[src/rtl/rs_issue_arbiter_pkg.sv]
// Shared definitions for the RS issue arbiter.
//   N_REQ_DEF : default number of requesting reservation-station entries
//   N_FU_DEF  : default number of grant slots / FU ports
//   rs_idx_t  : entry index type for the default configuration
package rs_issue_arbiter_pkg;

  localparam int unsigned N_REQ_DEF = 16;
  localparam int unsigned N_FU_DEF  = 2;
  localparam int unsigned IDX_W_DEF = $clog2(N_REQ_DEF);

  typedef logic [IDX_W_DEF-1:0] rs_idx_t;

endpackage

[src/rtl/rs_issue_arbiter_rr_pick.sv]
// Round-robin single pick: returns the first set bit of eligible, searching
// upward from start and wrapping modulo N.
//   eligible : candidate vector
//   start    : highest-priority index
//   pick     : one-hot of the chosen index (zero if none)
//   idx      : encoded chosen index (zero if none)
//   found    : at least one candidate was eligible
module rs_issue_arbiter_rr_pick
  import rs_issue_arbiter_pkg::*;
#(
  parameter int unsigned N = N_REQ_DEF,
  parameter int unsigned W = $clog2(N)
) (
  input  logic [N-1:0] eligible,
  input  logic [W-1:0] start,
  output logic [N-1:0] pick,
  output logic [W-1:0] idx,
  output logic         found
);

  logic [N-1:0] rot;
  logic [W-1:0] off;

  always_comb begin
    // Rotate right so that bit 0 of rot corresponds to index start.
    rot   = N'({eligible, eligible} >> start);
    found = 1'b0;
    off   = '0;
    // Descending scan leaves the lowest set bit in off.
    for (int i = N - 1; i >= 0; i--) begin
      if (rot[i]) begin
        found = 1'b1;
        off   = W'(i);
      end
    end
    // Rotate back; W-bit addition wraps because N is a power of two.
    idx  = found ? W'(off + start) : '0;
    pick = found ? (N'(1) << idx) : '0;
  end

endmodule

[src/rtl/rs_issue_arbiter.sv]
// Round-robin issue scheduler: fills free FU grant slots with ready RS
// entries, searching from a rotating pointer; grants are registered and held
// under FU backpressure.
//   clock, reset : clock and synchronous active-high reset
//   squash       : flush all held grants, no loads this cycle
//   req          : per-entry ready-to-issue
//   fu_ready     : per-slot FU accepts the held grant
//   gnt_valid    : per-slot grant valid
//   gnt_idx      : per-slot entry index, slot s at [s*IDX_W +: IDX_W]
//   gnt_onehot   : OR of one-hot indices over valid slots
//   rr_ptr       : current round-robin start index
module rs_issue_arbiter
  import rs_issue_arbiter_pkg::*;
#(
  parameter  int unsigned N_REQ = N_REQ_DEF,
  parameter  int unsigned N_FU  = N_FU_DEF,
  localparam int unsigned IDX_W = $clog2(N_REQ)
) (
  input  logic                  clock,
  input  logic                  reset,
  input  logic                  squash,
  input  logic [N_REQ-1:0]      req,
  input  logic [N_FU-1:0]       fu_ready,
  output logic [N_FU-1:0]       gnt_valid,
  output logic [N_FU*IDX_W-1:0] gnt_idx,
  output logic [N_REQ-1:0]      gnt_onehot,
  output logic [IDX_W-1:0]      rr_ptr
);

  logic [N_FU-1:0]             valid_q, valid_d;
  logic [N_FU-1:0][IDX_W-1:0]  idx_q, idx_d;
  logic [N_REQ-1:0]            onehot_q, onehot_d;
  logic [IDX_W-1:0]            ptr_q, ptr_d;

  logic [N_FU-1:0]             free;
  logic [N_FU-1:0]             found_vec;
  logic [N_FU-1:0][IDX_W-1:0]  pick_idx;
  logic [N_REQ-1:0]            base_elig;

  // Every valid slot, held or accepted, blocks its index from regrant.
  assign free      = ~valid_q | fu_ready;
  assign base_elig = req & ~onehot_q;

  for (genvar s = 0; s < N_FU; s++) begin : g_slot
    logic [N_REQ-1:0] elig;
    logic [N_REQ-1:0] pick;
    logic [IDX_W-1:0] idx;
    logic             found;

    if (s == 0) begin : g_first
      assign elig = base_elig;
    end else begin : g_next
      // Only a slot that actually loads consumes its pick.
      assign elig = g_slot[s-1].elig & ~(free[s-1] ? g_slot[s-1].pick : '0);
    end

    rs_issue_arbiter_rr_pick #(
      .N (N_REQ),
      .W (IDX_W)
    ) u_pick (
      .eligible (elig),
      .start    (ptr_q),
      .pick     (pick),
      .idx      (idx),
      .found    (found)
    );

    assign found_vec[s] = found;
    assign pick_idx[s]  = idx;
  end

  always_comb begin
    valid_d = valid_q;
    idx_d   = idx_q;
    ptr_d   = ptr_q;
    if (squash) begin
      valid_d = '0;
      idx_d   = '0;
    end else begin
      for (int s = 0; s < N_FU; s++) begin
        if (free[s]) begin
          valid_d[s] = found_vec[s];
          idx_d[s]   = found_vec[s] ? pick_idx[s] : '0;
          // Ascending loop: the highest-numbered loading slot wins.
          if (found_vec[s]) begin
            ptr_d = pick_idx[s] + IDX_W'(1);
          end
        end
      end
    end
    onehot_d = '0;
    for (int s = 0; s < N_FU; s++) begin
      if (valid_d[s]) begin
        onehot_d[idx_d[s]] = 1'b1;
      end
    end
  end

  always_ff @(posedge clock) begin
    if (reset) begin
      valid_q  <= '0;
      idx_q    <= '0;
      onehot_q <= '0;
      ptr_q    <= '0;
    end else begin
      valid_q  <= valid_d;
      idx_q    <= idx_d;
      onehot_q <= onehot_d;
      ptr_q    <= ptr_d;
    end
  end

  assign gnt_valid  = valid_q;
  assign gnt_idx    = idx_q;
  assign gnt_onehot = onehot_q;
  assign rr_ptr     = ptr_q;

endmodule
[config.mk]
export PLATFORM = asap7
export DESIGN_NAME = rs_issue_arbiter
export DESIGN_NICKNAME = d
export VERILOG_FILES = /design/src/rtl/rs_issue_arbiter_pkg.sv /design/src/rtl/rs_issue_arbiter_rr_pick.sv /design/src/rtl/rs_issue_arbiter.sv
export SDC_FILE = /design/constraint.sdc
export NUM_CORES = 1
export LEC_CHECK = 0
export BUFFER_PORTS_ARGS = -buffer_cell BUFx2_ASAP7_75t_R
export CORE_ASPECT_RATIO = 1.5
export CORE_UTILIZATION = 50
export CORNER = BC
export DETAILED_ROUTE_END_ITERATION = 12
export GPL_TIMING_DRIVEN = 0
export PLACE_DENSITY = 0.74
export REMOVE_ABC_BUFFERS = 1
export SETUP_SLACK_MARGIN = 20.0
export SLEW_MARGIN = 0
export SYNTH_ARGS = -nofsm -noshare
export SYNTH_HDL_FRONTEND = slang
export SYNTH_SLANG_ARGS = --single-unit
export TNS_END_PERCENT = 30
[constraint.sdc]
# times in ps, capacitances in fF
create_clock -name clock -period 1680 [get_ports clock]
set_clock_uncertainty 15 [all_clocks]
set_input_delay 336 -clock clock [delete_from_list [all_inputs] [get_ports clock]]
set_output_delay 336 -clock clock [all_outputs]
set_load 5 [all_outputs]
Word-level counts from Yosys, hierarchy flattened
Cells that the tools add are included.
{"block": "word_totals", "regBits": 30, "input_bits": 21}
{"block": "op_classes", "n_addsub": 4, "magnitude_cmp": 4, "shift": 3, "mux": 86, "bitwise": 7, "n_reduce_logical": 2}
{"cell": "$mux 4", "count": 42}
{"cell": "$mux 16", "count": 4}
{"cell": "$shr 32x4->16", "count": 2}
{"cell": "$mux 1", "count": 36}
{"cell": "$and 16x16->16", "count": 2}
{"cell": "$not 16->16", "count": 2}
{"cell": "$or 16x16->16", "count": 1}
{"cell": "$shl 1x4->16 const A", "count": 1}
{"cell": "$lt 4x5->1 const B", "count": 2}
{"cell": "$add 4x1->4 const B", "count": 2}
{"cell": "$add 4x4->4", "count": 2}
{"cell": "$demux 1 s4", "count": 2}
{"cell": "$ge 4x1->1 const B", "count": 2}
{"cell": "$mux 8", "count": 1}
{"cell": "$logic_and 1x1->1", "count": 2}
{"cell": "$mux 2", "count": 1}
{"cell": "$not 2->2", "count": 1}
{"cell": "$or 2x2->2", "count": 1}

Depth between registers and ports, before layout
Gate-level depths: netlist of run 1.
{"block": "logic_depth", "depth_word": 55, "depth_mapped": 36, "mapped_depth_nobuf": 32}

By module
Synthesis of run 1 repeated with hierarchy kept, for this count alone.
{"block": "unflattened", "hier_cells": 743, "hier_area_um2": 81.794}
{"module": "rs_issue_arbiter_rr_pick", "instances": 2, "cells_each": 229, "area_each_um2": 24.422, "seq_area_each_um2": 0.000}
{"module": "rs_issue_arbiter", "instances": 1, "cells_each": 285, "area_each_um2": 32.951, "seq_area_each_um2": 8.748}

Worst setup path before layout of run 1
Ideal clock, no wire load.
{"block": "synth_timing", "path_kind": "input -> register", "start": "input port req[5]", "end": "register onehot_q[14], in the netlist gnt_onehot[14]", "setup_time_ps": 14.3, "arrival_time_ps": 1049.2, "required_ps": 1650.7, "slack_ps": 601.5, "path_stages": 33, "path_buffers": 1, "cell_sequence": "NAND2x1 OA211x2 AO21x1 OR2x2 OA211x2 OA22x2 AO221x1 AOI211x1 NOR2x1 INVx1 FAx1 XOR2x2 AOI211x1 AO21x1 OR2x2 OR4x1 OA211x2 OA21x2 OR5x1 OA31x2 OA211x2 OA211x2 OR4x1 AO21x1 FAx1 XNOR2x2 XNOR2x2 NAND2x1 AO21x1 BUFx2 OR4x1 AO211x2 AOI21x1"}
{"block": "synth_via", "elab_chain_cells": 53, "elab_cells_between_ends": 97}
{"element": "start, declared", "line_no": "rs_issue_arbiter.sv:22", "text": "input logic [N_REQ-1:0] req,"}
{"element": "$and 16x16->16 (*)", "line_no": "rs_issue_arbiter.sv:42", "text": "assign base_elig = req & ~onehot_q;"}
{"element": "$shr 32x4->16", "line_no": "rs_issue_arbiter_rr_pick.sv:26", "text": "rot = N'({eligible, eligible} >> start);"}
{"element": "$mux 4 (16 in series)", "line_no": "rs_issue_arbiter_rr_pick.sv:31", "text": "if (rot[i]) begin"}
{"element": "$add 4x4->4", "line_no": "rs_issue_arbiter_rr_pick.sv:37", "text": "idx = found ? W'(off + start) : '0;"}
{"element": "$mux 4", "line_no": "rs_issue_arbiter_rr_pick.sv:37"}
{"element": "$shl 1x4->16", "line_no": "rs_issue_arbiter_rr_pick.sv:38", "text": "pick = found ? (N'(1) << idx) : '0;"}
{"element": "$mux 16", "line_no": "rs_issue_arbiter_rr_pick.sv:38"}
{"element": "$mux 16", "line_no": "rs_issue_arbiter.sv:54", "text": "assign elig = g_slot[s-1].elig & ~(free[s-1] ? g_slot[s-1].pick : '0);"}
{"element": "(+22 left out)"}
{"element": "$mux 4", "line_no": "rs_issue_arbiter.sv:81", "text": "if (free[s]) begin"}
{"element": "$mux 8", "line_no": "rs_issue_arbiter.sv:76", "text": "if (squash) begin"}
{"element": "$lt 4x5->1 (implied by the code) / $ge 4x1->1 (equally long branches)", "line_no": "rs_issue_arbiter.sv:94", "text": "onehot_d[idx_d[s]] = 1'b1;"}
{"element": "$logic_and 1x1->1 (implied by the code)", "line_no": "rs_issue_arbiter.sv:94"}
{"element": "$mux 1 (implied by the code)", "line_no": "rs_issue_arbiter.sv:94"}
{"element": "$demux 1 s4", "line_no": "rs_issue_arbiter.sv:94"}
{"element": "$or 16x16->16 (no source line)"}
{"element": "$mux 16 (*)", "line_no": "rs_issue_arbiter.sv:93", "text": "if (valid_d[s]) begin"}
{"element": "end signal, assigned", "line_no": "rs_issue_arbiter.sv:108", "text": "onehot_q <= onehot_d;"}
{"element": "end, declared", "line_no": "rs_issue_arbiter.sv:32", "text": "logic [N_REQ-1:0] onehot_q, onehot_d;"}
Every way passes the cells marked *; elsewhere a longest branch is shown, timed or not.
A chain may end at the register's enable or synchronous reset.

Worst setup path after layout of run 1
{"block": "layout_timing", "start": "input port req[12]", "end": "register onehot_q[2], in the netlist gnt_onehot[2]"}
Same word-level chain as after synthesis.

==> out/results.txt, run 1 <==
Status - finished clean
Layout cell share with drive strength beyond 1 - 43.1%
CTS Buf Count - 5
Max_cap viols - 0
RSZ-0062 raised after global routing - no
Total power - 0.625 mW
Io pins - 51
Die ar. - 221 µm²
Fill count - 877
Worst-Skew Late Latency - 41 ps
Wirelength, routed - 2200 µm
Async set-reset flop share out of synthesis - 0%
P_leak - 55.1 nW
Vias - 7512
CTS tree - done
Std-Cell Rows - 57
Fin crit share - 68.6%
Number of synthesized register bits - 30
CTS Hold Buffers Added - 0
Setup TNS - 0 ps
Die Wd - 12.5 µm
Power per cell area - 7190 nW/µm²
Worst-margin pin slew - 260 ps
Slowest-stage cell, CP - AO21x1
Area occupied by multi-input gates - 66.7 µm²
Max Fanout on Critical Path - 11
DRC errors left - 0
Root Buffer - BUFx4
Layout area overhead - 5.91%
HPWL Detailed - 1760 µm
Wire per inst - 2.60 µm
Min cycle time layout - 1152 ps
First-pass GRT wire length - 3340 µm
F_max - 868 MHz
Vias/cell - 8.89
Die height - 17.7 µm
Postcts setup bufs - 0
Max Slew Vio Count - 0
Resize count post-CTS - 0
Starting Density - 51.2%
Net count reported at finish - 753
Ys flop type - DFFHQNx1
Clk buf depth - 2
Slowest stage delay, CP - 40 ps
Crit path capture type - flip-flop
Worst hold-check path type - flip-flop to flip-flop
Final setup viols - 0
Ant. Diodes - 0
ANT nets after route - 0
First-pass DRT Iterations - 4
Cell variety after synth - 44
Max-slew headroom - 18.8%
Synth Instances - 717
Kind of critical path - input port to flip-flop
I/O Buffers - 50
Htree depth - 2
Overflow after GRT - 0
Vias in the first global route - 6716
Worst Setup Start Kind - input port
Most used cell, CP - AOI211x1
Yosys warns - 1
Clk slew on worst S/H paths - 15 ps
Register area share after synthesis - 10.6%
WL M2 - 650 µm
DR iter-0 viols - 258
GPL Wtd Cong - 0.647
Sequential Area - 8.75 µm²
Mapped Avg Cell Area - 0.115 µm²
Final hold viol count - 0
M3 wire len - 1220 µm
WL M4 - 230 µm
All-Layer GR Usage - 11.5%
Clock Sinks - 30
Largest net degree at the start of global routing - 45
Core area - 160 µm²
Required time of the critical path - 1698 ps
Worst path arrival time - 1170 ps
Post-synthesis cell area - 82.1 µm²
VDD IR max - 1.52 mV
-- per-stage QoR --
stage / cells / utilization (%) / cell area [µm²] / worst slack, ps / hold WS [ps]
floorplan: 669 / - / 78.0 / 553 / 38.9
global placement: 833 / 53.0 / 85.0 / 440 / 40.4
detailed placement: 837 / 53.7 / 86.1 / 493 / 41.6
CTS: 845 / 54.2 / 87.0 / 537 / 41.6
global route: 845 / 54.2 / 87.0 / 506 / 44.0
finish: 845 / 54.2 / 87.0 / 528 / 41.3
-- routing by layer --
layer / GRT usage (%) / up-vias / share of wire [%]
M3: 26.9 / 631 / 55
M7: 0 / - / 0
M2: 23.0 / 4031 / 30
M1: - / 2770 / -
M6: 0 / 0 / 0
M5: 3.43 / 0 / 4.6
M4: 1.92 / 80 / 10
-- critical path, delay by kind of cell --
family | cells | cell delay (ps)
simple gates | 11 | 280
xor+xnor | 3 | 99
fa+ha+maj | 2 | 47
buf+inv | 2 | 25
compound gates | 15 | 369
-- sequential cells by signal, summed over array words and instances (netlist names) --
name / cells
rr_ptr: 4
gnt_valid: 2
gnt_idx: 8
gnt_onehot: 16
-- final cells by class --
type / instances / area share (%)
Multi-Input combinational cell: 581 / 76.7
Sequential cell: 30 / 10.1
Timing Repair Buffer: 54 / 5.40
Tap cell: 114 / 3.82
Inverter: 58 / 2.95
Clock buffer: 8 / 1.07
-- cell families after synthesis --
| group | count (synthesis) | synth area share (%) |
|---|---|---|
| AND/OR/NAND/NOR | 287 | 33.6 |
| adder cells (fa/ha/maj) | 2 | 0.497 |
| flip-flops | 30 | 10.6 |
| AO/OA/AOI/OAI | 278 | 44.4 |
| XOR/XNOR | 14 | 2.77 |
| buffers and inverters | 106 | 8.11 |
-- power by group --
group          total, mW  switching (mW)  internal [mW]  leakage, nW
Clock             0.0229         0.00965         0.0133        0.739
Sequential        0.0572          0.0174         0.0398         4.90
Combinational      0.545           0.294          0.252         49.5
Total              0.625           0.321          0.305         55.1
-- cell usage in the layout (no fill, tap or decap), types with 5 or more instances in the layout --
master	netlist	routed
OR5x1	16	16
OR2x2	36	36
AO211x2	9	9
OA33x2	10	10
XNOR2x2	11	11
OR3x1	46	46
AOI211x1	20	20
OR4x1	17	17
OAI21x1	11	11
OA211x2	55	55
AO221x1	10	10
OA21x2	54	54
BUFx2	39	51
DFFHQNx1	30	30
NOR2x1	31	31
AO33x2	8	8
AND2x2	43	43
AO22x1	9	9
AOI21x1	9	9
OA22x2	8	8
INVx1	57	57
AND3x1	34	34
OA31x2	8	8
AOI221x1	8	8
NOR3x1	6	6
AO21x1	35	35
OAI22x1	11	11
NAND3x1	13	13
BUFx4	0	5
NAND2x1	34	34
AND4x1	9	9
-- synthesized netlist by cell type (2+ instances only) --
cell type,count,share of area [%]
AOI21x1,9,1.3
AO211x2,9,2.6
AOI221x1,8,2.0
OAI21x1,11,1.6
BUFx6f,2,0.35
AO21x1,35,3.7
AND2x2,43,4.6
BUFx12f,2,0.64
AO32x2,2,0.32
OR3x1,46,4.9
OA31x2,8,2.1
INVx1,57,3.0
OAI22x1,11,2.0
BUFx2,39,3.5
OA21x2,54,6.7
AO32x1,4,0.57
AOI22x1,2,0.35
NOR3x1,6,1.2
AOI211x1,20,4.3
AO33x2,8,1.4
OA211x2,55,7.8
AO31x2,4,1.1
NAND3x1,13,2.5
FAx1,2,0.50
NAND2x1,34,3.6
OR4x1,17,2.1
AO221x1,10,1.8
XNOR2x2,11,2.1
XNOR2x1,2,0.43
NOR2x1,31,3.3
OR2x2,36,3.8
AO22x1,9,1.4
DFFHQNx1,30,11
OR5x1,16,2.3
OA22x2,8,1.4
AND4x1,9,1.1
AND3x1,34,3.6
OA33x2,10,1.8
BUFx3,5,0.53
-- path summary, 6_finish.rpt --
kind	start	to	slack, ps	cells past startpoint
worst max-delay path	req[12]	gnt_onehot[2]	528	33
worst min-delay path	gnt_idx[7]	gnt_onehot[2]	41	2
worst max register to register	rr_ptr[1]	gnt_onehot[2]	571	32
worst min register to register	gnt_idx[7]	gnt_onehot[2]	41	2
Note: power is estimated with default switching activity, not from simulation.
==> run 2: changes to the inputs <==
--- a/config.mk
+++ b/config.mk
@@ -11,7 +11,7 @@
 export CORNER = BC
 export DETAILED_ROUTE_END_ITERATION = 12
 export GPL_TIMING_DRIVEN = 0
-export PLACE_DENSITY = 0.74
+export PLACE_DENSITY = 0.77
 export REMOVE_ABC_BUFFERS = 1
 export SETUP_SLACK_MARGIN = 20.0
 export SLEW_MARGIN = 0
==> constraint.sdc (replaced) <==
# times in ps, capacitances in fF
create_clock -name clock -period 1059 [get_ports clock]
set_clock_uncertainty 15 [all_clocks]
set_input_delay 211.8 -clock clock [delete_from_list [all_inputs] [get_ports clock]]
set_output_delay 211.8 -clock clock [all_outputs]
set_load 5 [all_outputs]
==> run 2 against run 1 <==
Against the previous run: sequential power is 61% higher; highest routed layer is now M6; via count is 1.8% lower; critical endpoint unchanged; die area unchanged; combinational power is 57% higher; setup slack got worse by 490 ps; flip-flop and latch count unchanged.
==> out/results.txt, run 2 (synthesis results as in run 1) <==
Status - finished clean
VDD IR max - 2.50 mV (+65%)
Ant. Diodes - 0 (unchanged)
Clk slew on worst S/H paths - 15 ps (about the same)
Commonest cells after routing, fill and taps aside - INVx1, OA211x2, OA21x2
Most used cell, CP - OA211x2
Max Slew Vio Count - 0 (unchanged)
Worst path arrival time - 1040 ps (-130 ps)
HPWL Detailed - 1730 µm (-1.4%)
GPL Wtd Cong - 0.635 (-1.8%)
Largest net degree at the start of global routing - 45 (unchanged)
Wire per inst - 2.55 µm (-2.0%)
Required time of the critical path - 1079 ps (-619 ps)
Hold_sp - gnt_idx[7]
Die height - 17.7 µm (unchanged)
Final setup viols - 0 (unchanged)
Die Wd - 12.5 µm (unchanged)
Die ar. - 221 µm² (unchanged)
Logic pwr share - 86.7% (-0.5 points)
Slowest stage delay, CP - 112 ps (+72 ps)
Seq pwr share - 9.3% (+0.2 points)
RSZ-0062 raised after global routing - no
Worst hold-check path type - flip-flop to flip-flop
Fin crit share - 96.3%
Clock Power Share - 4.0% (+0.3 points)
Power per cell area - 11400 nW/µm² (+58%)
Starting Density - 51.2% (unchanged)
Vias in the first global route - 6668 (-0.71%)
First-pass DRT Iterations - 5 (+1)
I/O Buffers - 50 (unchanged)
Worst reg2reg startpoint - rr_ptr[3]
Slowest-stage cell, CP - DFFHQNx1
Internal Power - 0.481 mW (+58%)
Net count reported at finish - 753 (unchanged)
First-pass GRT wire length - 3320 µm (-0.84%)
DR iter-0 viols - 236 (-8.5%)
Max-slew headroom - 35.6% (+17 points)
Postcts setup bufs - 0 (unchanged)
Setup TNS - 0 ps (unchanged)
Worst Setup Start Kind - flip-flop
Htree depth - 2 (unchanged)
R2R setup slack - 39 ps (-532 ps)
Crit path capture type - flip-flop
Layout cell share with drive strength beyond 1 - 43.6% (+0.47 points)
Max FFs per register - 16 (unchanged)
Final hold viol count - 0 (unchanged)
Finished Layout Cells - 844 (-0.12%)
CTS Buf Count - 5 (unchanged)
Worst-margin pin slew - 206 ps (-53.8 ps)
Vias - 7376 (-1.8%)
Sw Pwr - 0.507 mW (+58%)
DRC errors left - 0 (unchanged)
RR Endpoint - gnt_onehot[2]
Placed cell count - 837 (unchanged)
Worst-Skew Late Latency - 41 ps (about the same)
Hold path endpoint - gnt_onehot[2]
P_leak - 55.1 nW (about the same)
All-Layer GR Usage - 11.4% (-0.13 points)
Reg2reg path depth - 31 (-3.1%)
Overflow after GRT - 0 (unchanged)
Io pins - 51 (unchanged)
CTS tree - done
Kind of critical path - flip-flop to flip-flop
Layout area overhead - 5.87% (about the same)
F_max - 980 MHz
ANT nets after route - 0 (unchanged)
Wirelength, routed - 2150 µm (-2.1%)
Clock Sinks - 30 (unchanged)
Core area - 160 µm² (unchanged)
Min cycle time layout - 1020 ps
Final core utilization - 54.2% (about the same)
Max Fanout on Critical Path - 31 (+20)
Root Buffer - BUFx4
Std-Cell Rows - 57 (unchanged)
Hold depth - 2 (unchanged)
Max_cap viols - 0 (unchanged)
Clk buf depth - 2 (unchanged)
Switching share of power - 51.3% (about the same)
Vias/cell - 8.74 (-1.7%)
[run 2: changes by cell type in the layout (fill, tap and decap cells not counted), moves of 2 or more]
cell | previous run | this run
BUFx12 | 1 | 3
INVx1 | 57 | 55
DFFHQNx1 | 30 | 28
BUFx12f | 4 | 2
DFFHQNx2 | 0 | 2
[run 2: through the flow]
step / power (mW) / area, µm² / hold slack (ps) / setup slack (ps)
2_1_floorplan: 0.837 / 78.0 / 38.9 / -68.4
3_3_place_gp: 0.930 / 85.0 / 42.4 / -181
3_5_place_dp: 0.941 / 85.9 / 44.1 / -35.7
4_1_cts: 0.977 / 86.9 / 43.1 / 35.4
5_1_grt: 1.01 / 87.0 / 44.9 / 21.6
6_report: 0.988 / 87.0 / 43.4 / 38.7
[run 2: cell type report]
class,instances,area (µm²)
multi-input cells,581,66.7
flip-flops and latches,30,8.78
repair buffers,54,4.55
clock buffers,7,0.977
fillers,843,73.4
well taps,114,3.32
inverters,58,2.61
[run 2: critical path, delay by kind of cell, from the launching register on]
family	cells	cell delay, ps
xor gates and xnor gates	3	95
DFF	1	112
AOI/OAI and AO/OA	14	335
buffers and inverters	2	110
and+or+nand+nor	10	270
adders and majority gates	2	48
[run 2: timing repair]
item,4_1_cts,5_1_grt
endpoints found under the setup margin,19,16
pin swaps,0,0
gates resized for setup,3,2
hold buffers,0,0
[run 2: how the worst max path moves through the flow]
stage / startpoint / end / slack [ps] / depth (start not counted)
floorplan: rr_ptr[2] / gnt_onehot[2] / -68 / 32
global placement: rr_ptr[2] / gnt_onehot[2] / -181 / 32
detailed placement: rr_ptr[2] / gnt_onehot[2] / -36 / 33
CTS: rr_ptr[2] / gnt_onehot[2] / 35 / 33
global route: rr_ptr[3] / gnt_onehot[2] / 22 / 31
finish: rr_ptr[3] / gnt_onehot[2] / 39 / 31
[run 2: metal layers]
metal | global-route usage [%] | vias up | wire, µm | part of all wire, %
M7 | 0 | - | 0 | 0
M4 | 1.68 | 79 | 201 | 9.3
M5 | 3.55 | 2 | 98 | 4.6
M6 | 0 | 0 | 1 | 0.046
M2 | 22.5 | 3906 | 643 | 30
M1 | - | 2768 | - | -
M3 | 26.7 | 621 | 1210 | 56
[run 2: power groups by stage]
stage          Clock, mW  Sequential, mW  Combinational (mW)
6_report          0.0391          0.0920               0.856
5_1_grt           0.0408          0.0930               0.881
4_1_cts           0.0392          0.0912               0.847
3_5_place_dp           0          0.0925               0.848
3_3_place_gp           0           0.103               0.827
2_1_floorplan          0          0.0970               0.740
==> run 3: changes to the inputs <==
--- a/config.mk
+++ b/config.mk
@@ -7,12 +7,11 @@
 export LEC_CHECK = 0
 export BUFFER_PORTS_ARGS = -buffer_cell BUFx2_ASAP7_75t_R
 export CORE_ASPECT_RATIO = 1.5
-export CORE_UTILIZATION = 50
+export CORE_UTILIZATION = 56
 export CORNER = BC
 export DETAILED_ROUTE_END_ITERATION = 12
 export GPL_TIMING_DRIVEN = 0
-export PLACE_DENSITY = 0.77
-export REMOVE_ABC_BUFFERS = 1
+export PLACE_DENSITY = 0.84
 export SETUP_SLACK_MARGIN = 20.0
 export SLEW_MARGIN = 0
 export SYNTH_ARGS = -nofsm -noshare
==> run 3 against run 2 <==
Against the previous run: via count increased by 6.4%; clock-buffer cell count increased by 1; die area fell by 9.3%; register-to-register slack better by 120 ps; utilization up 8.8 points; hold slack better by 0.84 ps; sequential share of layout area is 0.40 points lower; flip-flop and latch count stayed put; largest cell class unchanged.
==> out/results.txt, run 3 (synthesis results as in run 1) <==
Required time of the critical path - 1072 ps (-7 ps)
Die ar. - 200 µm² (-9.3%)
Clk buf depth - 2 (unchanged)
Most used cell, CP - AO21x1
Die height - 16.8 µm (-4.9%)
Design area - 90.2 µm² (+3.8%)
RR Endpoint - gnt_onehot[3]
Max FFs per register - 16 (unchanged)
Layout area overhead - 9.85%
Reg2reg path depth - 35 (+13%)
Setup TNS - 0 ps (unchanged)
RSZ-0062 raised after global routing - no
Core area - 143 µm² (-11%)
Syn Nets - 740
Kind of critical path - input port to flip-flop
Worst Setup Start Kind - input port
Layout cell share with drive strength beyond 1 - 46.3% (+2.8 points)
Resize count post-CTS - 0 (-3)
Net count reported at finish - 797 (+5.8%)
Max-slew headroom - 65.6% (+30 points)
Vias/cell - 8.89 (+1.7%)
Max_cap viols - 0 (unchanged)
Largest net degree at the start of global routing - 11 (-76%)
DRC errors left - 0 (unchanged)
Vias - 7847 (+6.4%)
HPWL Detailed - 1890 µm (+9.2%)
Root Buffer - BUFx4
GPL Wtd Cong - 0.656 (+3.3%)
Ant. Diodes - 0 (unchanged)
Min cycle time layout - 1008 ps (-12.6 ps)
First-pass GRT wire length - 3460 µm (+4.3%)
Worst-margin pin slew - 110 ps (-96.2 ps)
Power per cell area - 11400 nW/µm² (+0.13%)
Die Wd - 11.9 µm (-4.6%)
Placed instance area - 88.9 µm² (+3.5%)
Final hold viol count - 0 (unchanged)
Area occupied by multi-input gates - 66.7 µm² (unchanged)
All-Layer GR Usage - 13.4% (+2.0 points)
CP Capture Point - gnt_onehot[3]
Slowest stage delay, CP - 37 ps (-75 ps)
Overflow after GRT - 0 (unchanged)
Worst path arrival time - 1021 ps (-20 ps)
Clk slew on worst S/H paths - 15 ps (about the same)
I/O Buffers - 50 (unchanged)
Htree depth - 2 (unchanged)
Wire per inst - 2.57 µm (+0.69%)
Fill count - 714 (-15%)
Clock Sinks - 30 (unchanged)
CP startpoint - req[5]
Worst reg2reg startpoint - rr_ptr[0]
Worst-Skew Late Latency - 41 ps (about the same)
CTS Hold Buffers Added - 0 (unchanged)
F_max - 992 MHz (+1.2%)
Fin crit share - 95.2% (-1.2 points)
Crit path capture type - flip-flop
R2R setup slack - 156 ps (+117 ps)
VDD IR max - 3.05 mV (+22%)
P_leak - 57.9 nW (+5.1%)
Worst hold-check path type - flip-flop to flip-flop
ANT nets after route - 0 (unchanged)
Most common cell after layout, fill and taps aside - BUFx2
Max Slew Vio Count - 0 (unchanged)
Commonest cells after routing, fill and taps aside - BUFx2, INVx1, OA211x2
Std-Cell Rows - 54 (-5.3%)
CTS Buf Count - 5 (unchanged)
Starting Density - 57.3% (+6.1 points)
Sequential Area - 8.75 µm² (-0.33%)
Vias in the first global route - 7065 (+6.0%)
Io pins - 51 (unchanged)
DR iter-0 viols - 254 (+7.6%)
CTS tree - done
Final setup viols - 0 (unchanged)
Wirelength, routed - 2270 µm (+5.3%)
First-pass DRT Iterations - 4 (-1)
Postcts setup bufs - 0 (unchanged)
Status - finished clean
Max Fanout on Critical Path - 10 (-68%)
Slowest-stage cell, CP - OR4x1
run 3: cell type report:
cell class,count,area share [%]
Multi-Input combinational cell,581,74.0
Sequential cell,30,9.69
Buffer,48,4.54
Timing Repair Buffer,50,4.04
Tap cell,108,3.49
Inverter,58,2.84
Clock buffer,8,1.44
run 3: per-stage QoR:
| stage | cells | utilization [%] | total power, mW | setup slack (ps) | hold WS, ps |
|---|---|---|---|---|---|
| finish | 883 | 63.0 | 1.03 | 51.2 | 44.2 |
| global route | 883 | 63.0 | 1.05 | 39.3 | 45.5 |
| CTS | 883 | 63.0 | 1.01 | 64.8 | 43.6 |
| detailed placement | 875 | 62.1 | 0.962 | 21.9 | 43.0 |
| global placement | 875 | 62.1 | 0.950 | 30.3 | 40.6 |
| floorplan | 717 | - | 0.859 | 105 | 38.9 |
run 3: where the power goes:
part           switching (mW)  internal, mW
registers              0.0124        0.0631
logic                   0.493         0.409
clock network          0.0161        0.0324
run 3: worst min-delay path by stage:
stage	from	endpoint	slack, ps	cells after the start
floorplan	gnt_idx[7]	gnt_onehot[2]	39	2
global placement	gnt_idx[7]	gnt_onehot[2]	41	2
detailed placement	gnt_idx[7]	gnt_onehot[2]	43	2
CTS	gnt_idx[7]	gnt_onehot[2]	44	2
global route	gnt_idx[7]	gnt_onehot[2]	45	2
finish	gnt_idx[7]	gnt_onehot[2]	44	2
run 3: critical path, delay by kind of cell:
family	cells	cell delay, ps
AO/OA/AOI/OAI	14	320
XOR/XNOR	3	93
adder cells (fa/ha/maj)	2	46
buffers and inverters	4	65
AND/OR/NAND/NOR	11	270
run 3: metal layers:
metal  wire, µm  vias to the layer above  track usage [%]  part of all wire, %
M2          620                     4123             23.8                   27
M6            0                        0                0                    0
M7            0                        -                0                    0
M5          136                        0             5.25                  6.0
M1            -                     2857                -                    -
M4          222                      128             1.88                  9.8
M3         1290                      739             32.8                   57
